===== src/rtl/vga_timing_gen.sv =====
`default_nettype none
// ============================================================================
// Module   : vga_timing_gen
// Purpose  : VGA raster timing generator. Produces the horizontal/vertical
//            pixel position, sync pulses, visible-area flag and per-line /
//            per-frame strobes feeding the drawing pipeline.
// Revision : 1.0 - initial release
// ----------------------------------------------------------------------------
// Ports
//   vga_pix_clk     in   1   single clock, all state updates on rising edge
//   rst             in   1   asynchronous reset, active low
//   pix_en          in   1   pixel advance enable (tie 1 for a true pixel clk)
//   sx              out  H   current pixel column
//   sy              out  V   current pixel line
//   display_enabled out  1   current pixel lies in the visible area
//   hsync           out  1   horizontal sync, active level H_SYNC_POL
//   vsync           out  1   vertical sync, active level V_SYNC_POL
//   line_stb        out  1   one-clock pulse when sx becomes 0
//   frame_stb       out  1   one-clock pulse when (sx,sy) becomes (0,0)
//   frame_cnt       out  16  number of frame starts since reset, wrapping
// ============================================================================
module vga_timing_gen #(
    parameter int H_VISIBLE_AREA = 640,
    parameter int H_FRONT_PORCH  = 16,
    parameter int H_SYNC_PULSE   = 96,
    parameter int H_BACK_PORCH   = 48,
    parameter int V_VISIBLE_AREA = 480,
    parameter int V_FRONT_PORCH  = 10,
    parameter int V_SYNC_PULSE   = 2,
    parameter int V_BACK_PORCH   = 33,
    parameter bit H_SYNC_POL     = 1'b0,
    parameter bit V_SYNC_POL     = 1'b0,
    localparam int H_WHOLE_LINE  = H_VISIBLE_AREA + H_FRONT_PORCH + H_SYNC_PULSE + H_BACK_PORCH,
    localparam int V_WHOLE_LINE  = V_VISIBLE_AREA + V_FRONT_PORCH + V_SYNC_PULSE + V_BACK_PORCH,
    localparam int H_ADDR_WIDTH  = $clog2(H_WHOLE_LINE),
    localparam int V_ADDR_WIDTH  = $clog2(V_WHOLE_LINE)
) (
    input  logic                    vga_pix_clk,
    input  logic                    rst,
    input  logic                    pix_en,
    output logic [H_ADDR_WIDTH-1:0] sx,
    output logic [V_ADDR_WIDTH-1:0] sy,
    output logic                    display_enabled,
    output logic                    hsync,
    output logic                    vsync,
    output logic                    line_stb,
    output logic                    frame_stb,
    output logic [15:0]             frame_cnt
);

    // ------------------------------------------------------------------------
    // Counter limits and decode boundaries. The boundaries are one bit wider
    // than the counters because the end of the sync zone may equal the whole
    // line length (zero back porch), which would not fit in the counter width.
    // ------------------------------------------------------------------------
    localparam logic [H_ADDR_WIDTH-1:0] c_H_LAST       = H_ADDR_WIDTH'(H_WHOLE_LINE - 1);
    localparam logic [V_ADDR_WIDTH-1:0] c_V_LAST       = V_ADDR_WIDTH'(V_WHOLE_LINE - 1);

    localparam logic [H_ADDR_WIDTH:0]   c_H_VIS_END    = (H_ADDR_WIDTH + 1)'(H_VISIBLE_AREA);
    localparam logic [H_ADDR_WIDTH:0]   c_H_SYNC_START = (H_ADDR_WIDTH + 1)'(H_VISIBLE_AREA + H_FRONT_PORCH);
    localparam logic [H_ADDR_WIDTH:0]   c_H_SYNC_END   = (H_ADDR_WIDTH + 1)'(H_VISIBLE_AREA + H_FRONT_PORCH
                                                                             + H_SYNC_PULSE);

    localparam logic [V_ADDR_WIDTH:0]   c_V_VIS_END    = (V_ADDR_WIDTH + 1)'(V_VISIBLE_AREA);
    localparam logic [V_ADDR_WIDTH:0]   c_V_SYNC_START = (V_ADDR_WIDTH + 1)'(V_VISIBLE_AREA + V_FRONT_PORCH);
    localparam logic [V_ADDR_WIDTH:0]   c_V_SYNC_END   = (V_ADDR_WIDTH + 1)'(V_VISIBLE_AREA + V_FRONT_PORCH
                                                                             + V_SYNC_PULSE);

    // ------------------------------------------------------------------------
    // State registers
    // ------------------------------------------------------------------------
    logic [H_ADDR_WIDTH-1:0] r_sx;
    logic [V_ADDR_WIDTH-1:0] r_sy;
    logic                    r_display_enabled;
    logic                    r_hsync;
    logic                    r_vsync;
    logic                    r_line_stb;
    logic                    r_frame_stb;
    logic [15:0]             r_frame_cnt;

    // ------------------------------------------------------------------------
    // Next-position computation
    // ------------------------------------------------------------------------
    logic                    w_line_end;
    logic                    w_frame_end;
    logic [H_ADDR_WIDTH-1:0] w_sx_next;
    logic [V_ADDR_WIDTH-1:0] w_sy_next;

    always_comb begin
        w_line_end  = (r_sx == c_H_LAST);
        w_frame_end = w_line_end && (r_sy == c_V_LAST);

        if (w_line_end) begin
            w_sx_next = '0;
        end else begin
            w_sx_next = r_sx + 1'b1;
        end

        // The line counter only moves when the column wraps.
        if (w_frame_end) begin
            w_sy_next = '0;
        end else if (w_line_end) begin
            w_sy_next = r_sy + 1'b1;
        end else begin
            w_sy_next = r_sy;
        end
    end

    // ------------------------------------------------------------------------
    // Output decode on the *next* position, so that once registered every
    // output describes the pixel that sx/sy show in the same cycle.
    // ------------------------------------------------------------------------
    logic [H_ADDR_WIDTH:0] w_sx_next_ext;
    logic [V_ADDR_WIDTH:0] w_sy_next_ext;
    logic                  w_h_visible;
    logic                  w_v_visible;
    logic                  w_h_sync_zone;
    logic                  w_v_sync_zone;
    logic                  w_display_enabled_next;
    logic                  w_hsync_next;
    logic                  w_vsync_next;

    always_comb begin
        w_sx_next_ext = {1'b0, w_sx_next};
        w_sy_next_ext = {1'b0, w_sy_next};

        w_h_visible   = (w_sx_next_ext < c_H_VIS_END);
        w_v_visible   = (w_sy_next_ext < c_V_VIS_END);

        w_h_sync_zone = (w_sx_next_ext >= c_H_SYNC_START) && (w_sx_next_ext < c_H_SYNC_END);
        w_v_sync_zone = (w_sy_next_ext >= c_V_SYNC_START) && (w_sy_next_ext < c_V_SYNC_END);

        w_display_enabled_next = w_h_visible && w_v_visible;
        w_hsync_next           = w_h_sync_zone ? H_SYNC_POL : ~H_SYNC_POL;
        w_vsync_next           = w_v_sync_zone ? V_SYNC_POL : ~V_SYNC_POL;
    end

    // ------------------------------------------------------------------------
    // Registers. The position resets to the last pixel of the frame so that
    // the very first enabled edge wraps to (0,0) and raises frame_stb like any
    // other frame start.
    // ------------------------------------------------------------------------
    always_ff @(posedge vga_pix_clk or negedge rst) begin
        if (!rst) begin
            r_sx              <= c_H_LAST;
            r_sy              <= c_V_LAST;
            r_display_enabled <= 1'b0;
            r_hsync           <= ~H_SYNC_POL;
            r_vsync           <= ~V_SYNC_POL;
            r_line_stb        <= 1'b0;
            r_frame_stb       <= 1'b0;
            r_frame_cnt       <= 16'd0;
        end else begin
            // Strobes default low every clock so they can never stretch,
            // regardless of how sparse pix_en is.
            r_line_stb  <= 1'b0;
            r_frame_stb <= 1'b0;

            if (pix_en) begin
                r_sx              <= w_sx_next;
                r_sy              <= w_sy_next;
                r_display_enabled <= w_display_enabled_next;
                r_hsync           <= w_hsync_next;
                r_vsync           <= w_vsync_next;
                r_line_stb        <= w_line_end;
                r_frame_stb       <= w_frame_end;
                if (w_frame_end) begin
                    r_frame_cnt <= r_frame_cnt + 16'd1;
                end
            end
        end
    end

    // ------------------------------------------------------------------------
    // Outputs are driven straight from registers: no input-to-output path.
    // ------------------------------------------------------------------------
    assign sx              = r_sx;
    assign sy              = r_sy;
    assign display_enabled = r_display_enabled;
    assign hsync           = r_hsync;
    assign vsync           = r_vsync;
    assign line_stb        = r_line_stb;
    assign frame_stb       = r_frame_stb;
    assign frame_cnt       = r_frame_cnt;

endmodule
`default_nettype wire

===== config.mk =====
export PLATFORM = ihp-sg13g2
export DESIGN_NAME = vga_timing_gen
export DESIGN_NICKNAME = d
export VERILOG_FILES = /design/src/rtl/vga_timing_gen.sv
export SDC_FILE = /design/constraint.sdc
export NUM_CORES = 1
export LEC_CHECK = 0
export BUFFER_PORTS_ARGS = -buffer_cell sg13g2_buf_2
export CORE_ASPECT_RATIO = 0.7
export CORE_MARGIN = 24
export CORE_UTILIZATION = 54
export CTS_BUF_LIST = sg13g2_buf_4 sg13g2_buf_8 sg13g2_buf_16
export DETAILED_ROUTE_END_ITERATION = 7
export HOLD_SLACK_MARGIN = 0.03
export PLACE_DENSITY = 0.85
export SKIP_LAST_GASP = 1
export SLEW_MARGIN = 10
export SYNTH_ARGS = -nofsm -noshare
export SYNTH_HDL_FRONTEND = slang
export SYNTH_SLANG_ARGS = --single-unit

===== constraint.sdc =====
create_clock -name vga_pix_clk -period 2 [get_ports vga_pix_clk]
set_input_delay 0.3 -clock vga_pix_clk [delete_from_list [all_inputs] [get_ports vga_pix_clk]]
set_output_delay 0.3 -clock vga_pix_clk [all_outputs]
set_load 0.02 [all_outputs]

==> metrics.md, run 1 <==
| Metric | Value |
|---|---|
| Outcome | finished, final reports clean |
| Setup violations, final | 0 |
| Final Wtd Congestion | 0.486 |
| Final hold slack | ~260 ps |
| Inserted Clock Buffers | 9 |
| Flop pwr share | 66.8% |
| Chip width | 144 um |
| Full die area | approximately 0.017 mm2 |
| Pre-CTS setup slack | just over 400 ps |
| Post-synthesis sequential area ratio | between 50% and 60% |
| Clock power frac | between 10% and 20% |
| Worst skew pair latency | 230 ps |
| Drc violations | 0 |
| Max_slew headroom | between 80% and 90% |
| Max Cap Violations | 0 |
| Initial Util | a little under three fifths |
| Number of global-route vias before repair | 1557 |
| Syn nets | 195 |
| Ranking of synthesized cells by area | dfrbpq_1 (57%), xnor2_1 (7.9%), xor2_1 (5.0%), nand2_1 (4.8%), o21ai_1 (3.4%) |
| Cell Pwr Density | 455 mW/mm2 |
| Commonest non-fill, non-tap cell in the layout | buf_2 |
| Die Y | 115 um |
| Setup bufs post-CTS | 0 |
| Final hold violations | 0 |
| WP buf/inv | 0 |
| CP Cell Sequence | nor4_2, nand2_1, nor3_1, nand4_1, xnor2_1 |
| Largest net degree at the start of global routing | 9 |
| Leading cell types in the layout, fill and taps excluded | buf_2 (43), dfrbpq_1 (41), inv_1 (24) |
| Initial antenna violation count | 0 |
| Worst setup path startpoint | sx[1] |
| Crit Reg-Reg Startpoint | sx[1] |
| Sw Share | a little over a fifth |
| First-pass GRT wire length | between 10 and 15 mm |
| Mapped Area | between 0.003 and 0.004 mm2 |
| Crit path max-delay family | simple AND/OR/NAND/NOR gates |
| Leakage power | around 150 nW |
| Slew Limit Fails | 0 |
| Comb pwr share | 14.0% |
| Critical Path Source Type | register |
| Total global-route track usage | 5.40% |
| DRT Pass-1 Iters | 4 |
| Synth top area share | 57.3% |
| Post-DP HPWL | about 5.2 mm |
| Worst-case clock buffer depth | 2 |
| Synth Area per Inst | about 18 um2 |
| Final Cycle Share | 77.6% |
| CP Class | reg -> reg |
| Worst EP arrival | 1660 ps |
| Port bufs | 43 |
| Psw | 399 uW |
| CP Capture Type | register |
| Largest stage delay, worst path | approximately 350 ps |
| Worst Max-Slew Pin Slew | around 340 ps |
| N_taps | 0 |
| Worst EP required | roughly 2100 ps |
| RSZ-0062 raised after global routing | no |
| Internal power | around 1.5 mW |
| Total number of vias | ~1500 |
| Unique masters post-synth | 24 |
| Layout Utilization | between 60% and 70% |
| Worst Skew | 4.44 ps |
| Setup tns final | 0 ps |
| DR iter-0 viols | 91 |
| H-tree Lvls | 3 |
| HP Class | in -> async |
| Synth Instances | 192 |
| ANT cells | 0 |
| Slowest CP cell | nor3_1 |
| Post-Route WL | about 6.5 mm |
| PostCTS Resize Cnt | 0 |
| Maximum VDD drop | around 4.7 mV |
| Critical-path maximum fanout | 6 |
| Synthesis-to-layout area growth | 17.6% |
| Fin worst setup slack | roughly 450 ps |
| Total Power | approximately 1.9 mW |
| Detail Route Antenna Nets | 0 |
| Top Ports | 44 |
| Routed wire per std cell | 25.0 um |
| FMAX | between 600 and 700 MHz |
| Post-synth top area cell | dfrbpq_1 |
| CTS tree | done |
| Max-fanout violation count | 0 |
| Via density | between 5 and 6 |
| # rows | 17 |
| CTS root buffer | buf_4 |
| Layout cell share with drive strength beyond 1 | between 20% and 30% |
| NumNets Final | 257 |
| Fin crit period | between 1500 and 2000 ps |
| Core area | between 0.006 and 0.007 mm2 |
| Clock Sinks | 41 |
| Hold_buf cts | 0 |
| YS warnings | 1 |
| Reg clk slew, reported paths | around 40 ps |
| Gr ovfl total | 0 |
| Yosys reg bits | 41 |
[sequential cells by signal, indices dropped and copies added, names as in the netlist]
register	count
frame_cnt	16
line_stb	1
sx	10
display_enabled	1
hsync	1
sy	10
frame_stb	1
vsync	1
[synthesized netlist by cell type]
library cell	number
nor2_1	12
nor4_1	5
xor2_1	12
nor3_2	2
nor3_1	9
inv_1	17
nor2b_1	1
a21oi_1	3
dfrbpq_1	41
or4_1	2
o21ai_1	13
nand3b_1	1
nand2_1	23
a22oi_1	1
nor4_2	1
and3_1	1
or3_1	1
nand2_2	1
and2_1	3
xnor2_1	19
nand3_1	12
nand2b_1	2
nand4_1	7
a21o_1	3
[metal layers]
layer / global-route usage [%] / vias to the layer above / routed length [um]
Metal1: - / 812 / -
Metal2: 14.2 / 684 / 3660
Metal3: 7.96 / 29 / 2670
Metal4: 0.214 / 0 / 157
Metal5: 0 / - / 0
[area by class of cell]
| type | instances | area, um2 |
|---|---|---|
| Clock buffer | 9 | 131 |
| Multi-Input combinational cell | 134 | 1410 |
| Inverter | 17 | 92.5 |
| Sequential cell | 41 | 2010 |
| Clock inverter | 7 | 38.1 |
| Fill cell | 301 | 2040 |
| Timing Repair Buffer | 51 | 448 |
[final timing paths]
check	to	slack (ps)	cells past startpoint
worst max-delay path	sy[8]	450	5
worst max register to register	sy[8]	450	5
min in group vga_pix_clk	sx[0]	260	2
max in group asynchronous	sx[3]	1230	3
worst min-delay path	sy[6]	260	1
worst min register to register	frame_cnt[15]	280	1
[stage by stage]
step	cell area (um2)	instances
5_1_grt	4120	259
6_report	4120	259
4_1_cts	4120	259
3_5_place_dp	3960	243
3_3_place_gp	3960	243
2_1_floorplan	3510	192
[cells by family (layout without fill, tap and decap cells)]
| logic type | Yosys count | after routing | share of synthesized area [%] |
|---|---|---|---|
| simple gates | 83 | 83 | 21.7 |
| compound gates | 20 | 20 | 5.53 |
| flops | 41 | 41 | 57.3 |
| xor+xnor | 31 | 31 | 12.8 |
| buf+inv | 17 | 84 | 2.64 |
[power by group through the flow]
stage / Sequential, mW / Combinational [mW] / Clock, mW
final: 1.25 / 0.262 / 0.361
after global routing: 1.26 / 0.291 / 0.404
after CTS: 1.25 / 0.266 / 0.367
after detailed placement: 1.27 / 0.265 / 0
after global placement: 1.26 / 0.260 / 0
after floorplan: 1.27 / 0.147 / 0
Note: power is estimated with default switching activity, not from simulation.
==> run 2, diff against run 1 <==
Settings changed: CORE_UTILIZATION 54 to 49, PLACE_DENSITY 0.85 to 0.81.
Clock period 2 ns to 1.36 ns, I/O delays scaled along.
==> metrics.md, run 2 (synthesized netlist as in run 1, its figures left out) <==
| Metric | Value |
|---|---|
| Psw | 610 uW (+53%) |
| Layout cell share with drive strength beyond 1 | 25.3% (+3.6 points) |
| Post-Route WL | 6.86 mm (+5.7%) |
| Critical Path Source Type | register |
| Drc violations | 0 (unchanged) |
| R2R Setup Slk | 60 ps (-390 ps) |
| Hold Path Depth | 1 |
| Post-DP HPWL | 5.33 mm (+2.9%) |
| HP Class | reg -> reg |
| Total global-route track usage | 5.41% (+0.0086 points) |
| N_taps | 0 (unchanged) |
| R2R cell count | 7 (+2) |
| Port bufs | 43 (unchanged) |
| Maximum VDD drop | 4.58 mV (-3.1%) |
| WP buf/inv | 1 (+1) |
| Worst Max-Slew Pin Slew | 211 ps (-125 ps) |
| Via density | 5.52 (-6.2%) |
| Worst setup path startpoint | sy[9] |
| Final hold violations | 0 (unchanged) |
| DR iter-0 viols | 78 (-14%) |
| Worst Skew | 6.10 ps (+1.66 ps) |
| Full die area | 0.0177 mm2 (+6.3%) |
| CTS root buffer | buf_4 |
| Max_slew headroom | 91.6% (+5.0 points) |
| Clock power frac | 19.1% (about the same) |
| Leakage power | 176 nW (+19%) |
| Comb pwr share | 16.1% (+2.1 points) |
| Worst EP arrival | 1400 ps (-260 ps) |
| Outcome | finished, final reports clean |
| Fin crit period | 1300 ps (-255 ps) |
| Setup violations, final | 0 (unchanged) |
| Routed wire per std cell | 23.7 um (-5.3%) |
| Sw Share | 21.6% (+0.36 points) |
| Fin worst setup slack | 63.1 ps (-385 ps) |
| Inserted Clock Buffers | 9 (unchanged) |
| Total Power | 2.82 mW (+50%) |
| Flop pwr share | 64.8% (-2.0 points) |
| Worst skew pair latency | 220 ps (about the same) |
| Largest register FFs | 16 (unchanged) |
| ANT cells | 0 (unchanged) |
| Crit path max-delay family | simple AND/OR/NAND/NOR gates |
| RSZ-0062 raised after global routing | yes |
| Layout Utilization | 64.4% (-2.5 points) |
| Number of global-route vias before repair | 1707 (+9.6%) |
| Slew Limit Fails | 0 (unchanged) |
| Worst-case clock buffer depth | 2 (unchanged) |
| Max-fanout violation count | 0 (unchanged) |
| Synthesis-to-layout area growth | 25.9% |
| Max Cap Violations | 0 (unchanged) |
| Chip width | 149 um (+3.3%) |
| Initial antenna violation count | 0 (unchanged) |
| CP Cell Sequence | nor4_2, nand3_1, nor3_2, buf_2, nand2_2, nor4_1, xor2_1 |
| NumNets Final | 287 (+12%) |
| Final Cycle Share | 95.4% (+18 points) |
| # rows | 18 (+1) |
| First-pass GRT wire length | 10.6 mm (+4.8%) |
| Critical-path maximum fanout | 4 (-2) |
| Slowest CP cell | dfrbpq_1 |
| Clock Sinks | 41 (unchanged) |
| Filler cell count | 343 (+14%) |
| DRT Pass-1 Iters | 4 (unchanged) |
| Die Y | 119 um (+2.9%) |
| H-tree Lvls | 3 (unchanged) |
| Commonest non-fill, non-tap cell in the layout | buf_2 |
| CTS tree | done |
| FF-to-FF End | frame_cnt[14] |
| Seq. cell area | 0.00201 mm2 (+0.18%) |
| Core area | 0.00686 mm2 (+11%) |
| Area of the multi-input gates | 0.00147 mm2 (+4.3%) |
| WHS Endpoint | frame_cnt[15] |
| Post-route cell area | 0.00442 mm2 (+7.1%) |
| Post-DP Area | 0.00415 mm2 (+4.8%) |
| Leading cell types in the layout, fill and taps excluded | buf_2 (49), dfrbpq_1 (39), buf_1 (32) |
| Setup tns final | 0 ps (unchanged) |
| Top Ports | 44 (unchanged) |
| FMAX | 771 MHz (+20%) |
| Hold Path Origin | frame_cnt[15] |
| Cell Pwr Density | 639 mW/mm2 (+40%) |
| Internal power | 2.21 mW (+50%) |
| Worst EP required | 1460 ps (-650 ps) |
| Final Wtd Congestion | 0.507 (+4.4%) |
| CP Capture Type | register |
| Largest net degree at the start of global routing | 9 (unchanged) |
| Initial Util | 51.1% (-5.7 points) |
| Total number of vias | 1596 (+4.7%) |
| Pre-CTS setup slack | 26.5 ps (-382 ps) |
| Gr ovfl total | 0 (unchanged) |
| Detail Route Antenna Nets | 0 (unchanged) |
| Reg clk slew, reported paths | 50 ps (about the same) |
| Largest stage delay, worst path | 190 ps (-160 ps) |
| CP Class | reg -> reg |
| Crit Reg-Reg Startpoint | sy[9] |
-- run 2: how the worst max path moves through the flow --
stage                     to  cells after the start
2_1_floorplan  frame_cnt[10]                      6
3_3_place_gp   frame_cnt[10]                      7
3_5_place_dp   frame_cnt[10]                      6
4_1_cts        frame_cnt[10]                      7
5_1_grt        frame_cnt[14]                      7
6_report       frame_cnt[14]                      7
-- run 2: layout make-up --
type	count	share of cell area [%]
multi-input cells	134	33.2
clock buffers	9	2.96
clock inverters	7	0.863
inverters	17	2.10
flip-flops and latches	41	45.6
repair buffers	81	15.3
-- run 2: power groups by stage --
stage / Combinational (mW) / Clock (mW) / Sequential, mW
6_report: 0.453 / 0.539 / 1.83
4_1_cts: 0.434 / 0.550 / 1.83
3_5_place_dp: 0.432 / 0 / 1.85
2_1_floorplan: 0.220 / 0 / 1.88
5_1_grt: 0.515 / 0.597 / 1.84
3_3_place_gp: 0.423 / 0 / 1.85
-- run 2: metrics by stage --
step / hold WS [ps] / instances
after CTS: 278 / 284
after detailed placement: 271 / 266
after global routing: 275 / 289
after floorplan: 262 / 192
after global placement: 271 / 266
final: 268 / 289
-- run 2: routing by layer --
metal / wire (um) / track usage (%) / vias up
Metal4: 102 / 0 / 0
Metal5: 0 / 0 / -
Metal3: 2960 / 8.70 / 18
Metal2: 3800 / 13.4 / 709
Metal1: - / - / 869
-- run 2: what timing repair did --
action,in CTS,in global routing
pin swaps,1,8
setup endpoints to repair,2,16
hold buffers,0,0
setup buffers,2,5
gates resized for setup,0,9
==> run 3, diff against run 2 <==
Settings changed: BUFFER_PORTS_ARGS -buffer_cell sg13g2_buf_2 to default, CORE_ASPECT_RATIO 0.7 to default, CORE_UTILIZATION 49 to 55, DONT_BUFFER_PORTS from default to 1.
==> metrics.md, run 3 (synthesized netlist as in run 1, its figures left out) <==
| Metric | Value |
|---|---|
| Wl on Metal2 | 3.48 mm (-8.2%) |
| Number of global-route vias before repair | 1432 (-16%) |
| Worst Skew | 7.02 ps (+0.923 ps) |
| CP Class | reg -> reg |
| Reg clk slew, reported paths | 40 ps (about the same) |
| Routed wire per std cell | 27.3 um (+15%) |
| Flop pwr share | 66.7% (+1.9 points) |
| Comb pwr share | 13.7% (-2.4 points) |
| CP Capture Type | register |
| # rows | 20 (+2) |
| Via density | 6.39 (+16%) |
| Full die area | 0.0163 mm2 (-7.7%) |
| Largest register FFs | 16 (unchanged) |
| Psw | 591 uW (-3.1%) |
| Core area | 0.00602 mm2 (-12%) |
| Post-Route WL | 6.57 mm (-4.2%) |
| Initial Util | 58.2% (+7.1 points) |
| Post-route cell area | 0.00398 mm2 (-9.9%) |
| Max Cap Violations | 0 (unchanged) |
| Total number of vias | 1539 (-3.6%) |
| Chip width | 128 um (-14%) |
| Crit Reg-Reg Startpoint | sx[1] |
| Hold Path Origin | pix_en |
| Internal power | 2.17 mW (-2.0%) |
| Worst setup path startpoint | sx[1] |
| Clock Sinks | 41 (unchanged) |
| Gr ovfl total | 0 (unchanged) |
| Final Cycle Share | 99.5% (+4.1 points) |
| Outcome | finished, final reports clean |
| Initial antenna violation count | 0 (unchanged) |
| Worst EP required | 1460 ps (about the same) |
| Slew Limit Fails | 0 (unchanged) |
| Layout cell share with drive strength beyond 1 | 11.2% (-14 points) |
| Total Power | 2.76 mW (-2.2%) |
| Post-DP HPWL | 5.00 mm (-6.1%) |
| Clock power frac | 19.6% (+0.5 points) |
| RSZ-0062 raised after global routing | yes |
| Setup violations, final | 0 (unchanged) |
| Largest net degree at the start of global routing | 42 (+33) |
| Max_slew headroom | 91.2% (-0.41 points) |
| Worst-case clock buffer depth | 2 (unchanged) |
| Inserted Clock Buffers | 9 (unchanged) |
| ANT cells | 0 (unchanged) |
| Drc violations | 0 (unchanged) |
| Critical-path maximum fanout | 4 (unchanged) |
| Metal3 WL | 2.75 mm (-7.2%) |
| CTS root buffer | buf_4 |
| Final hold violations | 0 (unchanged) |
| Sw Share | 21.4% (-0.19 points) |
| N_taps | 0 (unchanged) |
| Critical Path Source Type | register |
| Worst EP arrival | 1460 ps (+60 ps) |
| Die Y | 128 um (+7.6%) |
| HP Class | in -> reg |
| Synthesis-to-layout area growth | 13.5% |
| Max-fanout violation count | 0 (unchanged) |
| Cell Pwr Density | 693 mW/mm2 (+8.5%) |
| H-tree Lvls | 3 (unchanged) |
| Commonest non-fill, non-tap cell in the layout | dfrbpq_1 |
| Worst Max-Slew Pin Slew | 221 ps (+10.3 ps) |
| Fin crit period | 1350 ps (+56.4 ps) |
| DR iter-0 viols | 97 (+24%) |
| Post-DP Area | 0.00369 mm2 (-11%) |
| NumNets Final | 239 (-17%) |
| Worst skew pair latency | 230 ps (about the same) |
| Leading cell types in the layout, fill and taps excluded | dfrbpq_1 (37), buf_1 (30), inv_1 (24) |
| Top Ports | 44 (unchanged) |
| Leakage power | 145 nW (-18%) |
| Port bufs | 0 (-100%) |
| Final Wtd Congestion | 0.508 (about the same) |
| DR WL Metal4 | 340 um (+230%) |
| CTS tree | done |
| Total global-route track usage | 5.60% (+0.19 points) |
| Detail Route Antenna Nets | 0 (unchanged) |
| FMAX | 739 MHz (-4.2%) |
| Setup tns final | 0 ps (unchanged) |
| DRT Pass-1 Iters | 4 (unchanged) |
| First-pass GRT wire length | 9.83 mm (-7.5%) |
| Maximum VDD drop | 4.87 mV (+6.3%) |
==> run 3: cell types whose count changed in the layout (fill, tap and decap cells not counted) <==
cell	change
buf_1	-2
buf_2	-46
dfrbpq_1	-2
nor2_1	+1
nor2_2	-1
nand2_1	+1
nand2_2	-1
dfrbpq_2	+2
==> run 3: path summary, 6_finish.rpt <==
| kind | endpoint | slack [ps] | cells after the start |
|---|---|---|---|
| max | frame_cnt[8] | 7 | 6 |
| min | sx[0] | 60 | 1 |
| max reg2reg | frame_cnt[8] | 7 | 6 |
| min reg2reg | sx[0] | 300 | 1 |
| max in group asynchronous | sy[2] | 1230 | 0 |
| min in group asynchronous | sx[2] | 80 | 0 |
==> run 3: metal layers <==
layer   global-route usage, %  share of wire, %
Metal4                  0.489               5.2
Metal5                      0                 0
Metal3                   8.25                42
Metal2                   14.5                53
==> run 3: what timing repair did <==
action                     CTS  global route
resized for setup            0            10
setup endpoints to repair    4            14
pin swaps                    3             8
hold buffers                 0             0
setup buffers                2             8
==> run 3: cell type report <==
type,instances,area (um2)
fill,296,2040
sequential,41,2020
multi-input combinational,134,1460
timing repair buffer,33,245
clock buffer,9,131
inverter,17,92.5
clock inverter,7,38.1
==> run 3: power by group through the flow <==
stage               Sequential (mW)  Clock (mW)  Combinational (mW)
floorplan                      1.88           0               0.220
global placement               1.86           0               0.327
detailed placement             1.87           0               0.334
CTS                            1.85       0.549               0.337
global route                   1.85       0.597               0.416
finish                         1.84       0.541               0.377
==> run 3: per-stage QoR <==
step / setup WS (ps) / hold slack (ps) / instances / util (%)
5_1_grt: -72.4 / 33.8 / 241 / 66.1
2_1_floorplan: -23.6 / 262 / 192 / -
6_report: 6.70 / 55.0 / 241 / 66.1
3_5_place_dp: -29.9 / 284 / 215 / 61.3
4_1_cts: 1.24 / 49.3 / 233 / 64.4
3_3_place_gp: 85.2 / 278 / 215 / 61.3
==> run 3: worst max-delay path, stage by stage, from the launching register on <==
cell and delay, ps:
dfrbpq_2 190, nor4_2 150, nand4_1 220, nor3_2 210, and2_2 170, nand4_1 160
xnor2_1 130
